**config.mk**
```make
export PLATFORM = asap7
export DESIGN_NAME = fifo_fwft_rd_flat
export DESIGN_NICKNAME = d
export VERILOG_FILES = /design/src/rtl/fifo_fwft_rd_if.sv /design/src/rtl/fifo_fwft_rd.sv /design/src/flat_wrapper.sv
export SDC_FILE = /design/constraint.sdc
export NUM_CORES = 1
export LEC_CHECK = 0
export ABC_AREA = 1
export BUFFER_PORTS_ARGS = -buffer_cell BUFx4_ASAP7_75t_R
export CAP_MARGIN = 20
export CORE_UTILIZATION = 60
export CORNER = WC
export CTS_BUF_LIST = BUFx16f_ASAP7_75t_R
export DETAILED_ROUTE_END_ITERATION = 6
export PLACE_DENSITY = 0.86
export SETUP_SLACK_MARGIN = 15.0
export SYNTH_ARGS = -nofsm -noshare
export SYNTH_HDL_FRONTEND = slang
export SYNTH_SLANG_ARGS = --single-unit
```
**constraint.sdc**
```tcl
# times in ps, capacitances in fF
create_clock -name rclk -period 670 [get_ports rclk]
set_clock_uncertainty 15 [all_clocks]
set_input_delay 33.5 -clock rclk [delete_from_list [all_inputs] [get_ports rclk]]
set_output_delay 33.5 -clock rclk [all_outputs]
set_load 0.5 [all_outputs]
```
**src/rtl/fifo_fwft_rd_if.sv**
```systemverilog
// Read-side stream bundle between the pointer/RAM stage, the FWFT output stage and the consumer.
interface fifo_fwft_rd_if #(
    parameter int unsigned DSIZE = 8
);
    logic             rempty;
    logic [DSIZE-1:0] rdata;
    logic             rinc;
    logic             flush;
    logic             m_valid;
    logic             m_ready;
    logic [DSIZE-1:0] m_data;
    logic [1:0]       occupancy;

    modport slave (
        input  rempty, rdata, flush, m_ready,
        output rinc, m_valid, m_data, occupancy
    );

    modport master (
        output rempty, rdata, flush, m_ready,
        input  rinc, m_valid, m_data, occupancy
    );
endinterface

```
**src/rtl/fifo_fwft_rd.sv**
```systemverilog
// First-word-fall-through read output stage: two-entry head/skid buffer feeding a
// registered valid/ready stream at one word per cycle.
module fifo_fwft_rd #(
    parameter int unsigned DSIZE = 8
) (
    input  logic                  rclk,
    input  logic                  rrst,
    fifo_fwft_rd_if.slave         bus
);
    typedef enum logic [1:0] {
        StEmpty = 2'd0,
        StOne   = 2'd1,
        StTwo   = 2'd2
    } state_e;

    state_e           state_q, state_d;
    logic [DSIZE-1:0] e0_q, e0_d;
    logic [DSIZE-1:0] e1_q, e1_d;
    logic             take;
    logic             pop;

    always_ff @(posedge rclk or posedge rrst) begin
        if (rrst) begin
            state_q <= StEmpty;
            e0_q    <= '0;
            e1_q    <= '0;
        end else begin
            state_q <= state_d;
            e0_q    <= e0_d;
            e1_q    <= e1_d;
        end
    end

    always_comb begin
        state_d = state_q;
        e0_d    = e0_q;
        e1_d    = e1_q;
        // Space is decided by state alone so rinc never waits on m_ready.
        take    = ~bus.rempty & ~bus.flush & (state_q != StTwo);
        pop     = (state_q != StEmpty) & bus.m_ready & ~bus.flush;

        unique case (state_q)
            StEmpty: begin
                if (take) begin
                    e0_d    = bus.rdata;
                    state_d = StOne;
                end
            end
            StOne: begin
                if (take && pop) begin
                    e0_d = bus.rdata;
                end else if (take) begin
                    e1_d    = bus.rdata;
                    state_d = StTwo;
                end else if (pop) begin
                    state_d = StEmpty;
                end
            end
            StTwo: begin
                if (pop) begin
                    e0_d    = e1_q;
                    state_d = StOne;
                end
            end
            default: state_d = StEmpty;
        endcase

        if (bus.flush) begin
            state_d = StEmpty;
        end
    end

    // Gate with reset so the pointer stage sees no request while reset is held.
    assign bus.rinc      = take & ~rrst;
    assign bus.m_valid   = (state_q != StEmpty);
    assign bus.m_data    = e0_q;
    assign bus.occupancy = state_q;
endmodule
```
**src/flat_wrapper.sv**
```systemverilog
// flat-port wrapper written by rule: the top's interface ports become plain ports
module fifo_fwft_rd_flat 
#(
    parameter int unsigned DSIZE = 8
)
  (rclk, rrst, bus_rempty, bus_rdata, bus_flush, bus_m_ready, bus_rinc, bus_m_valid, bus_m_data, bus_occupancy);
  fifo_fwft_rd_if #(.DSIZE(DSIZE)) bus_i ();
  input  logic rclk;
  input  logic rrst;
  input wire logic [$bits(bus_i.rempty)-1:0] bus_rempty;
  input wire logic [$bits(bus_i.rdata)-1:0] bus_rdata;
  input wire logic [$bits(bus_i.flush)-1:0] bus_flush;
  input wire logic [$bits(bus_i.m_ready)-1:0] bus_m_ready;
  output wire logic [$bits(bus_i.rinc)-1:0] bus_rinc;
  output wire logic [$bits(bus_i.m_valid)-1:0] bus_m_valid;
  output wire logic [$bits(bus_i.m_data)-1:0] bus_m_data;
  output wire logic [$bits(bus_i.occupancy)-1:0] bus_occupancy;
  assign bus_i.rempty = bus_rempty;
  assign bus_i.rdata = bus_rdata;
  assign bus_i.flush = bus_flush;
  assign bus_i.m_ready = bus_m_ready;
  assign bus_rinc = bus_i.rinc;
  assign bus_m_valid = bus_i.m_valid;
  assign bus_m_data = bus_i.m_data;
  assign bus_occupancy = bus_i.occupancy;
  fifo_fwft_rd #(.DSIZE(DSIZE)) u_core (.rclk(rclk), .rrst(rrst), .bus(bus_i));
endmodule
```
==> results of run 1 <==
layer usage:
| layer | part of all wire [%] | vias up | global-route usage, % |
|---|---|---|---|
| M1 | - | 464 | - |
| M3 | 49 | 57 | 13.9 |
| M6 | 0 | 0 | 0 |
| M4 | 8.2 | 16 | 2.58 |
| M5 | 5.3 | 0 | 2.96 |
| M2 | 37 | 617 | 16.0 |
| M7 | 0 | - | 0 |
kinds of logic after synthesis:
group                  count (synthesis)  share of synthesized area, %
AOI/OAI and AO/OA                     45                          30.6
buffers and inverters                 35                          12.3
DFF                                   18                          39.8
other                                  1                         0.255
and+or+nand+nor                       31                          17.0
worst min path at each step:
stage                  from  slack, ps  depth (start not counted)              to
4_1_cts        bus_rdata[2]         15                          3  u_core.e1_q[2]
6_report       bus_rdata[2]         15                          3  u_core.e1_q[2]
2_1_floorplan  bus_rdata[0]         29                          2  u_core.e1_q[0]
5_1_grt        bus_rdata[2]         15                          3  u_core.e1_q[2]
3_5_place_dp   bus_rdata[2]         70                          3  u_core.e1_q[2]
3_3_place_gp   bus_rdata[7]         69                          3  u_core.e1_q[7]
per-stage QoR:
| stage | std cells | setup WS, ps | hold WS [ps] |
|---|---|---|---|
| finish | 208 | 204 | 15.5 |
| CTS | 208 | 204 | 15.5 |
| floorplan | 147 | 318 | 28.9 |
| global placement | 204 | 258 | 69.2 |
| detailed placement | 204 | 250 | 69.8 |
| global route | 208 | 186 | 14.6 |
power by group through the flow:
stage / combinational [mW] / clock [mW] / sequential (mW)
floorplan: 0.0213 / 0 / 0.0305
global placement: 0.0284 / 0 / 0.0307
detailed placement: 0.0290 / 0 / 0.0309
CTS: 0.0291 / 0.0346 / 0.0306
global route: 0.0307 / 0.0358 / 0.0308
finish: 0.0289 / 0.0343 / 0.0305
critical path, stage by stage (launching register included):
cell	delay, ps
DFFASRHQNx1_ASAP7_75t_R	146
INVx8_ASAP7_75t_R	31
NAND2x2_ASAP7_75t_R	79
NAND2x1_ASAP7_75t_R	51
NOR2x1_ASAP7_75t_R	21
BUFx4_ASAP7_75t_R	37
final cells by class:
type	count	share of cell area (%)
Tap cell	38	5.08
Inverter	30	6.62
Clock buffer	3	4.41
Tie cell	18	3.61
Clock inverter	1	0.268
Sequential cell	18	31.3
Multi-Input combinational cell	76	37.5
Timing Repair Buffer	24	11.2
cells in the final DEF, fill, tap and decap left out:
master,n
TIEHIx1_ASAP7_75t_R,18
NOR3x1_ASAP7_75t_R,1
INVx1_ASAP7_75t_R,27
NOR2x1_ASAP7_75t_R,8
AND3x1_ASAP7_75t_R,1
NAND2x1_ASAP7_75t_R,15
OAI21x1_ASAP7_75t_R,45
INVx2_ASAP7_75t_R,3
INVx8_ASAP7_75t_R,1
AND2x2_ASAP7_75t_R,2
DFFASRHQNx1_ASAP7_75t_R,18
BUFx16f_ASAP7_75t_R,3
NAND2x2_ASAP7_75t_R,2
OR4x1_ASAP7_75t_R,1
BUFx4_ASAP7_75t_R,24
OR2x2_ASAP7_75t_R,1
flip-flops by register name, indices dropped and copies added, names as in the netlist:
register / cells
u_core.bus.occupancy: 2
u_core.e1_q: 8
u_core.bus.m_data: 8
==> metrics.txt, run 1 <==
# TYPE chip_impl_metric gauge
chip_impl_metric{name="cts_max_level",unit=""} 1
chip_impl_metric{name="hold_viol_final",unit=""} 0
chip_impl_metric{name="routed-via-count",unit=""} 1154
chip_impl_metric{name="drt-initial-drc-count",unit=""} 11
chip_impl_metric{name="grt_util_all_layers",unit="%"} 7.20
chip_impl_info{name="cts_tree",value="built"} 1
chip_impl_metric{name="timing.reg2reg.worst_path_depth",unit=""} 5
chip_impl_metric{name="layout.core_utilization",unit="%"} 80.3
chip_impl_metric{name="postCtsSetupBuffers",unit=""} 0
chip_impl_metric{name="post_cts_resize_count",unit=""} 0
chip_impl_metric{name="first_pass_grt_wire_length",unit="um"} 478
chip_impl_metric{name="tightestPinTransition",unit="ps"} 243
chip_impl_metric{name="postCtsHoldBufs",unit=""} 0
chip_impl_metric{name="total_congestion_overflow",unit=""} 0
chip_impl_metric{name="postRouteAntennaNets",unit=""} 0
chip_impl_metric{name="cts_num_sinks",unit=""} 18
chip_impl_metric{name="synth_top_area_share",unit="%"} 39.8
chip_impl_metric{name="synth.cell_area",unit="um^2"} 17.1
chip_impl_metric{name="switching_share",unit="%"} 30.3
chip_impl_metric{name="largest_net_degree_at_the_start_of_global_routing",unit=""} 19
chip_impl_metric{name="detailroute.wirelength.m3",unit="um"} 138
chip_impl_metric{name="fmax",unit="GHz"} 2.15
chip_impl_metric{name="insertedDiodeCount",unit=""} 0
chip_impl_metric{name="floorplan.die_area",unit="um^2"} 53.9
chip_impl_metric{name="insertion_delay",unit="ps"} 50
chip_impl_metric{name="detailed_place.area",unit="um^2"} 20.8
chip_impl_info{name="path_class",value="reg2out"} 1
chip_impl_metric{name="first_global_vias",unit=""} 1119
chip_impl_metric{name="setup-violations-final",unit=""} 0
chip_impl_info{name="outcome",value="finished clean"} 1
chip_impl_metric{name="place_hpwl",unit="um"} 229
chip_impl_info{name="post_synth_main_area_contributors",value="DFFASRHQNx1_ASAP7_75t_R 40%, OAI21x1_ASAP7_75t_R 31%, NAND2x1_ASAP7_75t_R 7.7%"} 1
chip_impl_metric{name="drt-total-wl",unit="um"} 281
chip_impl_metric{name="setup_tns",unit="ps"} 0
chip_impl_metric{name="synth-warning-count",unit=""} 1
chip_impl_metric{name="clkTransAtPathRegs",unit="ps"} 14
chip_impl_metric{name="place.gp.congestion",unit=""} 0.484
chip_impl_metric{name="ratio_of_cells_with_drive_above_1_in_the_final_layout",unit="%"} 21.2
chip_impl_metric{name="cts_buffer_depth",unit=""} 2
chip_impl_info{name="worstSetupStartpointType",value="register"} 1
chip_impl_metric{name="initial_core_util",unit="%"} 63.1
chip_impl_metric{name="finalPower",unit="mW"} 0.0937
chip_impl_info{name="class_of_the_tightest_hold_or_removal_check",value="in2reg"} 1
chip_impl_metric{name="drt_drc_violations_left",unit=""} 0
chip_impl_info{name="yosys.area.top_type",value="DFFASRHQNx1_ASAP7_75t_R"} 1
chip_impl_info{name="yosys.cell_count.top_type",value="OAI21x1_ASAP7_75t_R"} 1
chip_impl_metric{name="cell_internal_pwr",unit="mW"} 0.0651
chip_impl_info{name="regToRegStartpoint",value="u_core.bus.occupancy[1]"} 1
chip_impl_info{name="grt_setup_unrepaired",value="false"} 1
chip_impl_info{name="post_synth_most_frequent_cells",value="45 x OAI21x1_ASAP7_75t_R, 27 x INVx1_ASAP7_75t_R, 18 x DFFASRHQNx1_ASAP7_75t_R"} 1
chip_impl_metric{name="fp.coreArea",unit="um^2"} 27.1
chip_impl_metric{name="layout.filler_cells",unit=""} 126
chip_impl_metric{name="fin_nets",unit=""} 184
chip_impl_metric{name="synth_seq_area_share",unit="%"} 39.8
chip_impl_metric{name="ios",unit=""} 25
chip_impl_metric{name="drt-pass1-iter-count",unit=""} 2
chip_impl_metric{name="sequentialPowerShare",unit="%"} 32.6
chip_impl_metric{name="syn_to_final_growth",unit="%"} 27.2
chip_impl_metric{name="die_x",unit="um"} 7.34
chip_impl_metric{name="maxSlewViolCount",unit=""} 0
chip_impl_info{name="worst_r2r_endpoint",value="u_core.bus.occupancy[0]"} 1
chip_impl_info{name="critPathLaunch",value="u_core.bus.occupancy[1]"} 1
chip_impl_metric{name="post_detailed_route_wirelength_per_cell",unit="um"} 1.35
chip_impl_metric{name="cts-buffers-inserted",unit=""} 3
chip_impl_metric{name="multiInputGateArea",unit="um^2"} 8.16
chip_impl_metric{name="clockPowerShare",unit="%"} 36.6
chip_impl_metric{name="route.detailed.vias_per_inst",unit=""} 5.55
chip_impl_metric{name="syn_avg_cell_area",unit="um^2"} 0.132
chip_impl_metric{name="worst_ep_required_time",unit="ps"} 622
chip_impl_metric{name="worstPathMaxFanout",unit=""} 18
chip_impl_metric{name="regArea",unit="um^2"} 6.82
chip_impl_metric{name="final.period_utilization",unit="%"} 69.5
chip_impl_metric{name="distinct_cells_synth",unit=""} 18
chip_impl_info{name="clockRootBuffer",value="BUFx16f_ASAP7_75t_R"} 1
chip_impl_metric{name="m4WireLength",unit="um"} 23
chip_impl_metric{name="p_comb_share",unit="%"} 30.8
chip_impl_metric{name="postSynthCellCount",unit=""} 130
chip_impl_metric{name="synth.ff_latch_count",unit=""} 18
chip_impl_info{name="synth_top_flop_cell",value="DFFASRHQNx1_ASAP7_75t_R"} 1
chip_impl_metric{name="synth-async-reset-ratio",unit="%"} 100
chip_impl_metric{name="max_slew_margin",unit="%"} 24.1
chip_impl_metric{name="post_route_standard_cell_area_excluding_fillers",unit="um^2"} 21.8
chip_impl_info{name="worstSetupEndpointType",value="output port"} 1
chip_impl_metric{name="buffer_ports.inserted",unit=""} 24
chip_impl_info{name="endpoint",value="bus_rinc"} 1
chip_impl_metric{name="die_y",unit="um"} 7.34
chip_impl_metric{name="final.min_clock_period",unit="ps"} 466
chip_impl_metric{name="worst_ir_drop_vdd",unit="mV"} 4.12
chip_impl_metric{name="pwr_density_cell",unit="mW/mm^2"} 4300
chip_impl_metric{name="crit_arrival",unit="ps"} 417
chip_impl_metric{name="timing.max_cap.violations",unit=""} 0
chip_impl_metric{name="row_count",unit=""} 19
chip_impl_metric{name="p_sw",unit="mW"} 0.0284
chip_impl_metric{name="total_leakage_power",unit="nW"} 220
chip_impl_metric{name="rrSetupSlack",unit="ps"} 249
chip_impl_metric{name="route.layer.m2.wl",unit="um"} 104
(Power assumes the default switching activity.)
==> run 2: changes to the inputs <==
--- a/config.mk
+++ b/config.mk
@@ -8,11 +8,11 @@
 export ABC_AREA = 1
 export BUFFER_PORTS_ARGS = -buffer_cell BUFx4_ASAP7_75t_R
 export CAP_MARGIN = 20
-export CORE_UTILIZATION = 60
+export CORE_UTILIZATION = 55
 export CORNER = WC
 export CTS_BUF_LIST = BUFx16f_ASAP7_75t_R
 export DETAILED_ROUTE_END_ITERATION = 6
-export PLACE_DENSITY = 0.86
+export PLACE_DENSITY = 0.8
 export SETUP_SLACK_MARGIN = 15.0
 export SYNTH_ARGS = -nofsm -noshare
 export SYNTH_HDL_FRONTEND = slang
==> constraint.sdc (replaced) <==
# times in ps, capacitances in fF
create_clock -name rclk -period 440 [get_ports rclk]
set_clock_uncertainty 15 [all_clocks]
set_input_delay 22 -clock rclk [delete_from_list [all_inputs] [get_ports rclk]]
set_output_delay 22 -clock rclk [all_outputs]
set_load 0.5 [all_outputs]
==> run 2 against run 1 <==
  * Non-clock buffer count up 1
  * First-iteration DRC count grew 18%
  * Worst setup slack worse by 160 ps
  * Sequential share of layout area down 0.21 points
  * Sequential power grew 52%
  * Register-to-register slack worse by 200 ps
  * Largest cell class unchanged
  * Highest routed layer unchanged
==> metrics.txt, run 2 (synthesized netlist as in run 1, its figures left out) <==
# TYPE chip_impl_metric gauge
chip_impl_metric{name="finalPower",unit="mW"} 0.143
chip_impl_metric{name="cts_num_sinks",unit=""} 18
chip_impl_metric{name="grt_util_all_layers",unit="%"} 6.60
chip_impl_metric{name="post_detailed_route_wirelength_per_cell",unit="um"} 1.31
chip_impl_info{name="regToRegStartpoint",value="u_core.bus.occupancy[1]"} 1
chip_impl_metric{name="detailroute.wirelength.m3",unit="um"} 136
chip_impl_metric{name="total_congestion_overflow",unit=""} 0
chip_impl_metric{name="drt-total-wl",unit="um"} 276
chip_impl_metric{name="cts_max_level",unit=""} 1
chip_impl_info{name="worstSetupEndpointType",value="register"} 1
chip_impl_metric{name="largest_net_degree_at_the_start_of_global_routing",unit=""} 19
chip_impl_info{name="topRoutingLayerUsed",value="M5"} 1
chip_impl_metric{name="max_slew_margin",unit="%"} 25.8
chip_impl_metric{name="cts-buffers-inserted",unit=""} 3
chip_impl_metric{name="m4WireLength",unit="um"} 20
chip_impl_metric{name="drt-initial-drc-count",unit=""} 13
chip_impl_metric{name="row_count",unit=""} 20
chip_impl_metric{name="timing.max_cap.violations",unit=""} 0
chip_impl_metric{name="hold_viol_final",unit=""} 0
chip_impl_metric{name="fmax",unit="GHz"} 2.53
chip_impl_metric{name="crit_arrival",unit="ps"} 396
chip_impl_info{name="most-common-layout-cells",value="45 x OAI21x1_ASAP7_75t_R, 27 x INVx1_ASAP7_75t_R, 24 x BUFx4_ASAP7_75t_R"} 1
chip_impl_metric{name="final.min_clock_period",unit="ps"} 395
chip_impl_metric{name="fp.coreArea",unit="um^2"} 29.7
chip_impl_info{name="leading_cell_type_in_the_layout_fill_and_taps_excluded",value="OAI21x1_ASAP7_75t_R"} 1
chip_impl_info{name="critPathLaunch",value="u_core.bus.occupancy[1]"} 1
chip_impl_metric{name="die_x",unit="um"} 7.58
chip_impl_metric{name="drt_drc_violations_left",unit=""} 0
chip_impl_info{name="hp-start",value="bus_rdata[4]"} 1
chip_impl_metric{name="routed-via-count",unit=""} 1155
chip_impl_metric{name="post_cts_resize_count",unit=""} 0
chip_impl_metric{name="tightestPinTransition",unit="ps"} 237
chip_impl_metric{name="worst_ep_required_time",unit="ps"} 441
chip_impl_metric{name="cts_buffer_depth",unit=""} 2
chip_impl_metric{name="postCtsHoldBufs",unit=""} 0
chip_impl_metric{name="total_leakage_power",unit="nW"} 222
chip_impl_metric{name="insertedDiodeCount",unit=""} 0
chip_impl_metric{name="worst_ir_drop_vdd",unit="mV"} 5.03
chip_impl_metric{name="setup_tns",unit="ps"} 0
chip_impl_metric{name="setup-violations-final",unit=""} 0
chip_impl_info{name="class_of_the_tightest_hold_or_removal_check",value="in2reg"} 1
chip_impl_metric{name="final.period_utilization",unit="%"} 89.8
chip_impl_metric{name="die_y",unit="um"} 7.58
chip_impl_info{name="path_class",value="reg2reg"} 1
chip_impl_metric{name="first_pass_grt_wire_length",unit="um"} 496
chip_impl_metric{name="hold-worst-slack",unit="ps"} 4.60
chip_impl_metric{name="postRouteAntennaNets",unit=""} 0
chip_impl_metric{name="syn_to_final_growth",unit="%"} 28.1
chip_impl_metric{name="place_hpwl",unit="um"} 228
chip_impl_metric{name="drt-pass1-iter-count",unit=""} 2
chip_impl_metric{name="pwr_density_cell",unit="mW/mm^2"} 6500
chip_impl_info{name="outcome",value="finished clean"} 1
chip_impl_metric{name="route.detailed.vias_per_inst",unit=""} 5.47
chip_impl_metric{name="first_global_vias",unit=""} 1168
chip_impl_metric{name="insertion_delay",unit="ps"} 50
chip_impl_metric{name="route.layer.m2.wl",unit="um"} 107
chip_impl_info{name="worstSetupStartpointType",value="register"} 1
chip_impl_info{name="clockRootBuffer",value="BUFx16f_ASAP7_75t_R"} 1
chip_impl_metric{name="worstPathMaxFanout",unit=""} 9
chip_impl_info{name="grt_setup_unrepaired",value="false"} 1
chip_impl_metric{name="ratio_of_cells_with_drive_above_1_in_the_final_layout",unit="%"} 21.6
chip_impl_metric{name="clkTransAtPathRegs",unit="ps"} 14
chip_impl_info{name="cts_tree",value="built"} 1
chip_impl_metric{name="floorplan.die_area",unit="um^2"} 57.5
chip_impl_metric{name="fin_nets",unit=""} 185
chip_impl_metric{name="initial_core_util",unit="%"} 57.6
chip_impl_metric{name="postCtsSetupBuffers",unit=""} 0
chip_impl_metric{name="buffer_ports.inserted",unit=""} 24
chip_impl_metric{name="maxSlewViolCount",unit=""} 0
chip_impl_metric{name="place.gp.congestion",unit=""} 0.470
chip_impl_metric{name="ios",unit=""} 25
==> run 2: cell count changes in the layout (fill, tap and decap cells not counted), sizes merged <==
cell  change
BUF       +1
==> run 2: area by class of cell <==
class                   count  area (um^2)
inverters                  30         1.44
multi-input cells          76         8.16
repair buffers             25         2.54
fillers                   159         7.80
clock buffers               3        0.962
flip-flops and latches     18         6.82
clock inverters             1       0.0583
well taps                  40         1.17
tie cells                  18        0.787
==> run 2: metrics by stage <==
| stage | util (%) | instances | setup WS [ps] | cell area, um^2 |
|---|---|---|---|---|
| final | 73.8 | 211 | 44.8 | 21.9 |
| after global routing | 73.8 | 211 | 32.7 | 21.9 |
| after CTS | 73.8 | 211 | 44.0 | 21.9 |
| after detailed placement | 70.3 | 207 | 43.4 | 20.9 |
| after global placement | 70.3 | 207 | 49.4 | 20.9 |
| after floorplan | - | 147 | 88.5 | 17.9 |
==> run 2: worst paths after layout <==
path	depth (start not counted)	to	slack, ps
hold / removal	3	u_core.e1_q[4]	5
max in group asynchronous	2	u_core.e1_q[4]	332
hold reg to reg	3	u_core.bus.m_data[2]	80
min in group asynchronous	2	u_core.bus.occupancy[0]	37
setup / recovery	5	u_core.e1_q[5]	45
setup reg to reg	5	u_core.e1_q[5]	45
==> run 2: power breakdown <==
part | leakage (nW) | total (mW) | internal (mW) | switching, mW
sequential | 39.6 | 0.0465 | 0.0434 | 0.00305
combinational | 160 | 0.0440 | 0.0186 | 0.0253
clock | 21.9 | 0.0522 | 0.0373 | 0.0149
total | 222 | 0.143 | 0.0992 | 0.0433
==> run 2: routing by layer <==
metal  vias to the layer above  global-route usage (%)
M1                         466                       -
M3                          62                    13.0
M5                           0                    2.40
M7                           -                       0
M6                           0                       0
M2                         609                    14.8
M4                          18                    2.07
==> run 2: worst max-delay path, cell delays in order (launching register included) <==
cell and delay [ps]:
DFFASRHQNx1_ASAP7_75t_R 147, INVx8_ASAP7_75t_R 31, NOR2x1_ASAP7_75t_R 30, NAND2x2_ASAP7_75t_R 39
OR2x2_ASAP7_75t_R 70, OAI21x1_ASAP7_75t_R 26
==> run 3: changes to the inputs <==
--- a/config.mk
+++ b/config.mk
@@ -5,10 +5,9 @@
 export SDC_FILE = /design/constraint.sdc
 export NUM_CORES = 1
 export LEC_CHECK = 0
-export ABC_AREA = 1
 export BUFFER_PORTS_ARGS = -buffer_cell BUFx4_ASAP7_75t_R
 export CAP_MARGIN = 20
-export CORE_UTILIZATION = 55
+export CORE_UTILIZATION = 54
 export CORNER = WC
 export CTS_BUF_LIST = BUFx16f_ASAP7_75t_R
 export DETAILED_ROUTE_END_ITERATION = 6
==> run 3 against run 2 <==
  * Design area shrank 9.9%
  * Highest routed layer unchanged
  * Clock power shrank 3%
  * Largest cell class is now flip-flops and latches
  * Flip-flop and latch count is the same
  * Power shrank 7.2%
  * Critical endpoint is now bus_rinc
  * Non-clock buffer count grew 2
  * First-iteration DRC count grew 31%
  * Die area shrank 8.3%
  * Synthesized cell count shrank 14%
==> metrics.txt, run 3 <==
# TYPE chip_impl_metric gauge
chip_impl_info{name="outcome",value="finished clean"} 1
chip_impl_metric{name="cts_max_level",unit=""} 1
chip_impl_metric{name="postSynthCellCount",unit=""} 112
chip_impl_metric{name="grt_util_all_layers",unit="%"} 6.16
chip_impl_info{name="clockRootBuffer",value="BUFx16f_ASAP7_75t_R"} 1
chip_impl_metric{name="route.detailed.vias_per_inst",unit=""} 5.70
chip_impl_metric{name="p_comb_share",unit="%"} 22.9
chip_impl_info{name="worstSetupEndpointType",value="output port"} 1
chip_impl_metric{name="pwr_density_cell",unit="mW/mm^2"} 6700
chip_impl_metric{name="hold_viol_final",unit=""} 0
chip_impl_metric{name="place.gp.congestion",unit=""} 0.484
chip_impl_metric{name="timing.max_cap.violations",unit=""} 0
chip_impl_metric{name="cts-buffers-inserted",unit=""} 3
chip_impl_metric{name="syn_avg_cell_area",unit="um^2"} 0.133
chip_impl_metric{name="routed-via-count",unit=""} 1094
chip_impl_metric{name="fp.coreArea",unit="um^2"} 26.6
chip_impl_info{name="class_of_the_tightest_hold_or_removal_check",value="in2reg"} 1
chip_impl_metric{name="worst_ep_required_time",unit="ps"} 403
chip_impl_info{name="main_combinational_cell_family_by_area_after_synthesis",value="compound AO/OA/AOI/OAI gates"} 1
chip_impl_metric{name="m4WireLength",unit="um"} 29
chip_impl_metric{name="synth.ff_latch_count",unit=""} 18
chip_impl_info{name="yosys.area.top_type",value="DFFASRHQNx1_ASAP7_75t_R"} 1
chip_impl_metric{name="route.layer.m2.wl",unit="um"} 84
chip_impl_metric{name="post_synth_xor_area_fraction",unit="%"} 0
chip_impl_metric{name="switching_share",unit="%"} 23.7
chip_impl_info{name="synth_top_flop_cell",value="DFFASRHQNx1_ASAP7_75t_R"} 1
chip_impl_metric{name="cell_internal_pwr",unit="mW"} 0.101
chip_impl_metric{name="clkTransAtPathRegs",unit="ps"} 13
chip_impl_metric{name="die_y",unit="um"} 7.26
chip_impl_info{name="post_synth_main_area_contributors",value="DFFASRHQNx1_ASAP7_75t_R 46%, AOI21x1_ASAP7_75t_R 7.0%, OA21x2_ASAP7_75t_R 6.8%"} 1
chip_impl_metric{name="crit_arrival",unit="ps"} 374
chip_impl_info{name="regToRegStartpoint",value="u_core.bus.occupancy[1]"} 1
chip_impl_metric{name="max_slew_margin",unit="%"} 29.9
chip_impl_metric{name="row_count",unit=""} 19
chip_impl_metric{name="distinct_cells_synth",unit=""} 19
chip_impl_metric{name="insertion_delay",unit="ps"} 49
chip_impl_metric{name="place_hpwl",unit="um"} 189
chip_impl_metric{name="first_pass_grt_wire_length",unit="um"} 416
chip_impl_metric{name="initial_core_util",unit="%"} 56.1
chip_impl_metric{name="syn_to_final_growth",unit="%"} 32.4
chip_impl_info{name="post_synth_most_frequent_cells",value="23 x INVx1_ASAP7_75t_R, 18 x DFFASRHQNx1_ASAP7_75t_R, 11 x NAND2x1_ASAP7_75t_R"} 1
chip_impl_metric{name="synth_compound_gate_area_share",unit="%"} 26.2
chip_impl_metric{name="synth_seq_area_share",unit="%"} 45.7
chip_impl_info{name="most-common-layout-cells",value="24 x BUFx4_ASAP7_75t_R, 23 x INVx1_ASAP7_75t_R, 18 x DFFASRHQNx1_ASAP7_75t_R, 18 x TIEHIx1_ASAP7_75t_R"} 1
chip_impl_metric{name="first_global_vias",unit=""} 1020
chip_impl_metric{name="setup-violations-final",unit=""} 0
chip_impl_metric{name="drt-initial-drc-count",unit=""} 17
chip_impl_metric{name="sequentialPowerShare",unit="%"} 39.1
chip_impl_metric{name="post_detailed_route_wirelength_per_cell",unit="um"} 1.28
chip_impl_info{name="path_class",value="reg2out"} 1
chip_impl_metric{name="synth-async-reset-ratio",unit="%"} 100
chip_impl_metric{name="final.min_clock_period",unit="ps"} 411
chip_impl_metric{name="worstPathMaxFanout",unit=""} 10
chip_impl_info{name="worstSetupStartpointType",value="register"} 1
chip_impl_metric{name="synth.cell_area",unit="um^2"} 14.9
chip_impl_info{name="leading_cell_type_in_the_layout_fill_and_taps_excluded",value="BUFx4_ASAP7_75t_R"} 1
chip_impl_metric{name="worst_ir_drop_vdd",unit="mV"} 4.71
chip_impl_metric{name="post_route_standard_cell_area_excluding_fillers",unit="um^2"} 19.8
chip_impl_metric{name="maxSlewViolCount",unit=""} 0
chip_impl_metric{name="post_synthesis_share_of_cell_area_spent_on_and_or_nand_and_nor_gates",unit="%"} 15.9
chip_impl_metric{name="yosys.area_share.adder",unit="%"} 0
chip_impl_metric{name="buffer_ports.inserted",unit=""} 24
chip_impl_info{name="yosys.cell_count.top_type",value="INVx1_ASAP7_75t_R"} 1
chip_impl_metric{name="final.period_utilization",unit="%"} 93.4
chip_impl_metric{name="ios",unit=""} 25
chip_impl_metric{name="fin_nets",unit=""} 169
chip_impl_metric{name="largest_net_degree_at_the_start_of_global_routing",unit=""} 19
chip_impl_metric{name="detailroute.wirelength.m3",unit="um"} 118
chip_impl_info{name="grt_setup_unrepaired",value="false"} 1
chip_impl_metric{name="cts_buffer_depth",unit=""} 2
chip_impl_metric{name="postRouteAntennaNets",unit=""} 0
chip_impl_info{name="cts_tree",value="built"} 1
chip_impl_metric{name="fmax",unit="GHz"} 2.43
chip_impl_metric{name="drt-pass1-iter-count",unit=""} 2
chip_impl_metric{name="floorplan.die_area",unit="um^2"} 52.7
chip_impl_metric{name="synth_top_area_share",unit="%"} 45.7
chip_impl_metric{name="detailed_place.area",unit="um^2"} 18.6
chip_impl_metric{name="setup_tns",unit="ps"} 0
chip_impl_metric{name="die_x",unit="um"} 7.26
chip_impl_metric{name="clockPowerShare",unit="%"} 38.0
chip_impl_info{name="critPathLaunch",value="u_core.bus.occupancy[0]"} 1
chip_impl_metric{name="total_leakage_power",unit="nW"} 204
chip_impl_metric{name="tightestPinTransition",unit="ps"} 224
chip_impl_metric{name="cts_num_sinks",unit=""} 18
chip_impl_info{name="hp-start",value="bus_rdata[0]"} 1
chip_impl_metric{name="p_sw",unit="mW"} 0.0314
chip_impl_metric{name="layout.filler_cells",unit=""} 140
chip_impl_metric{name="total_congestion_overflow",unit=""} 0
chip_impl_metric{name="drt_drc_violations_left",unit=""} 0
chip_impl_metric{name="drt-total-wl",unit="um"} 245
chip_impl_metric{name="insertedDiodeCount",unit=""} 0
chip_impl_metric{name="ratio_of_cells_with_drive_above_1_in_the_final_layout",unit="%"} 35.1
chip_impl_metric{name="synth-warning-count",unit=""} 1
[run 3: changes by cell type after synthesis, sizes merged, moves of 8 or more]
cell   before  now
AND3        1    9
OAI21      45    1
OA21        0   10
NOR2        8    0
AO21        0    9
AOI21       0    9
OA211       0    8
[run 3: final cells by class]
class	count	area, um^2	area share [%]
clock buffer	3	0.962	4.87
sequential	18	6.82	34.5
tap	38	1.11	5.60
tie	18	0.787	3.98
inverter	24	1.08	5.46
multi-input combinational	64	6.34	32.1
timing repair buffer	27	2.67	13.5
[run 3: kinds of logic after synthesis]
family,after synthesis
buffers and inverters,29
AOI/OAI and AO/OA,37
DFF,18
and+or+nand+nor,27
other,1
[run 3: per-layer routing]
metal  up-vias  part of all wire [%]  global-route usage (%)
M7           -                     0                       0
M6           0                     0                       0
M5           0                   5.3                    2.66
M4          19                    12                    2.76
M3          76                    48                    12.1
M2         569                    34                    12.9
M1         430                     -                       -
[run 3: final timing paths]
kind	endpoint	slack (ps)	cells past startpoint
setup / recovery	bus_rinc	29	5
hold / removal	u_core.e1_q[0]	7	2
setup reg to reg	u_core.e1_q[6]	52	5
hold reg to reg	u_core.bus.m_data[0]	68	1
max in group asynchronous	u_core.bus.m_data[2]	338	2
min in group asynchronous	u_core.bus.occupancy[0]	33	2
[run 3: what timing repair did]
item	4_1_cts	5_1_grt
setup endpoints to repair	1	1
hold buffers	0	0
setup buffers	0	2
gates resized for setup	1	1
[run 3: worst max-delay path, cell delays in order (launching register included)]
cell and delay, ps:
DFFASRHQNx1_ASAP7_75t_R 130, NAND2x2_ASAP7_75t_R 62, INVx1_ASAP7_75t_R 24, OR4x1_ASAP7_75t_R 61, INVx1_ASAP7_75t_R 15, BUFx4_ASAP7_75t_R 33
[run 3: power by group through the flow]
stage	registers, mW	clock network (mW)	logic (mW)
final	0.0519	0.0504	0.0303
after global routing	0.0523	0.0523	0.0321
after CTS	0.0519	0.0510	0.0303
after global placement	0.0521	0	0.0297
after detailed placement	0.0522	0	0.0301
after floorplan	0.0510	0	0.0208
[run 3: per-stage QoR]
| stage | utilization (%) | power [mW] | cells | setup WS (ps) | hold slack (ps) |
|---|---|---|---|---|---|
| floorplan | - | 0.0718 | 129 | 71.8 | 21.8 |
| global placement | 69.9 | 0.0818 | 187 | 53.7 | 60.0 |
| detailed placement | 69.9 | 0.0823 | 187 | 46.0 | 60.4 |
| CTS | 73.7 | 0.133 | 190 | 18.5 | 6.81 |
| global route | 74.3 | 0.137 | 192 | 20.4 | 6.10 |
| finish | 74.3 | 0.132 | 192 | 29.1 | 7.15 |
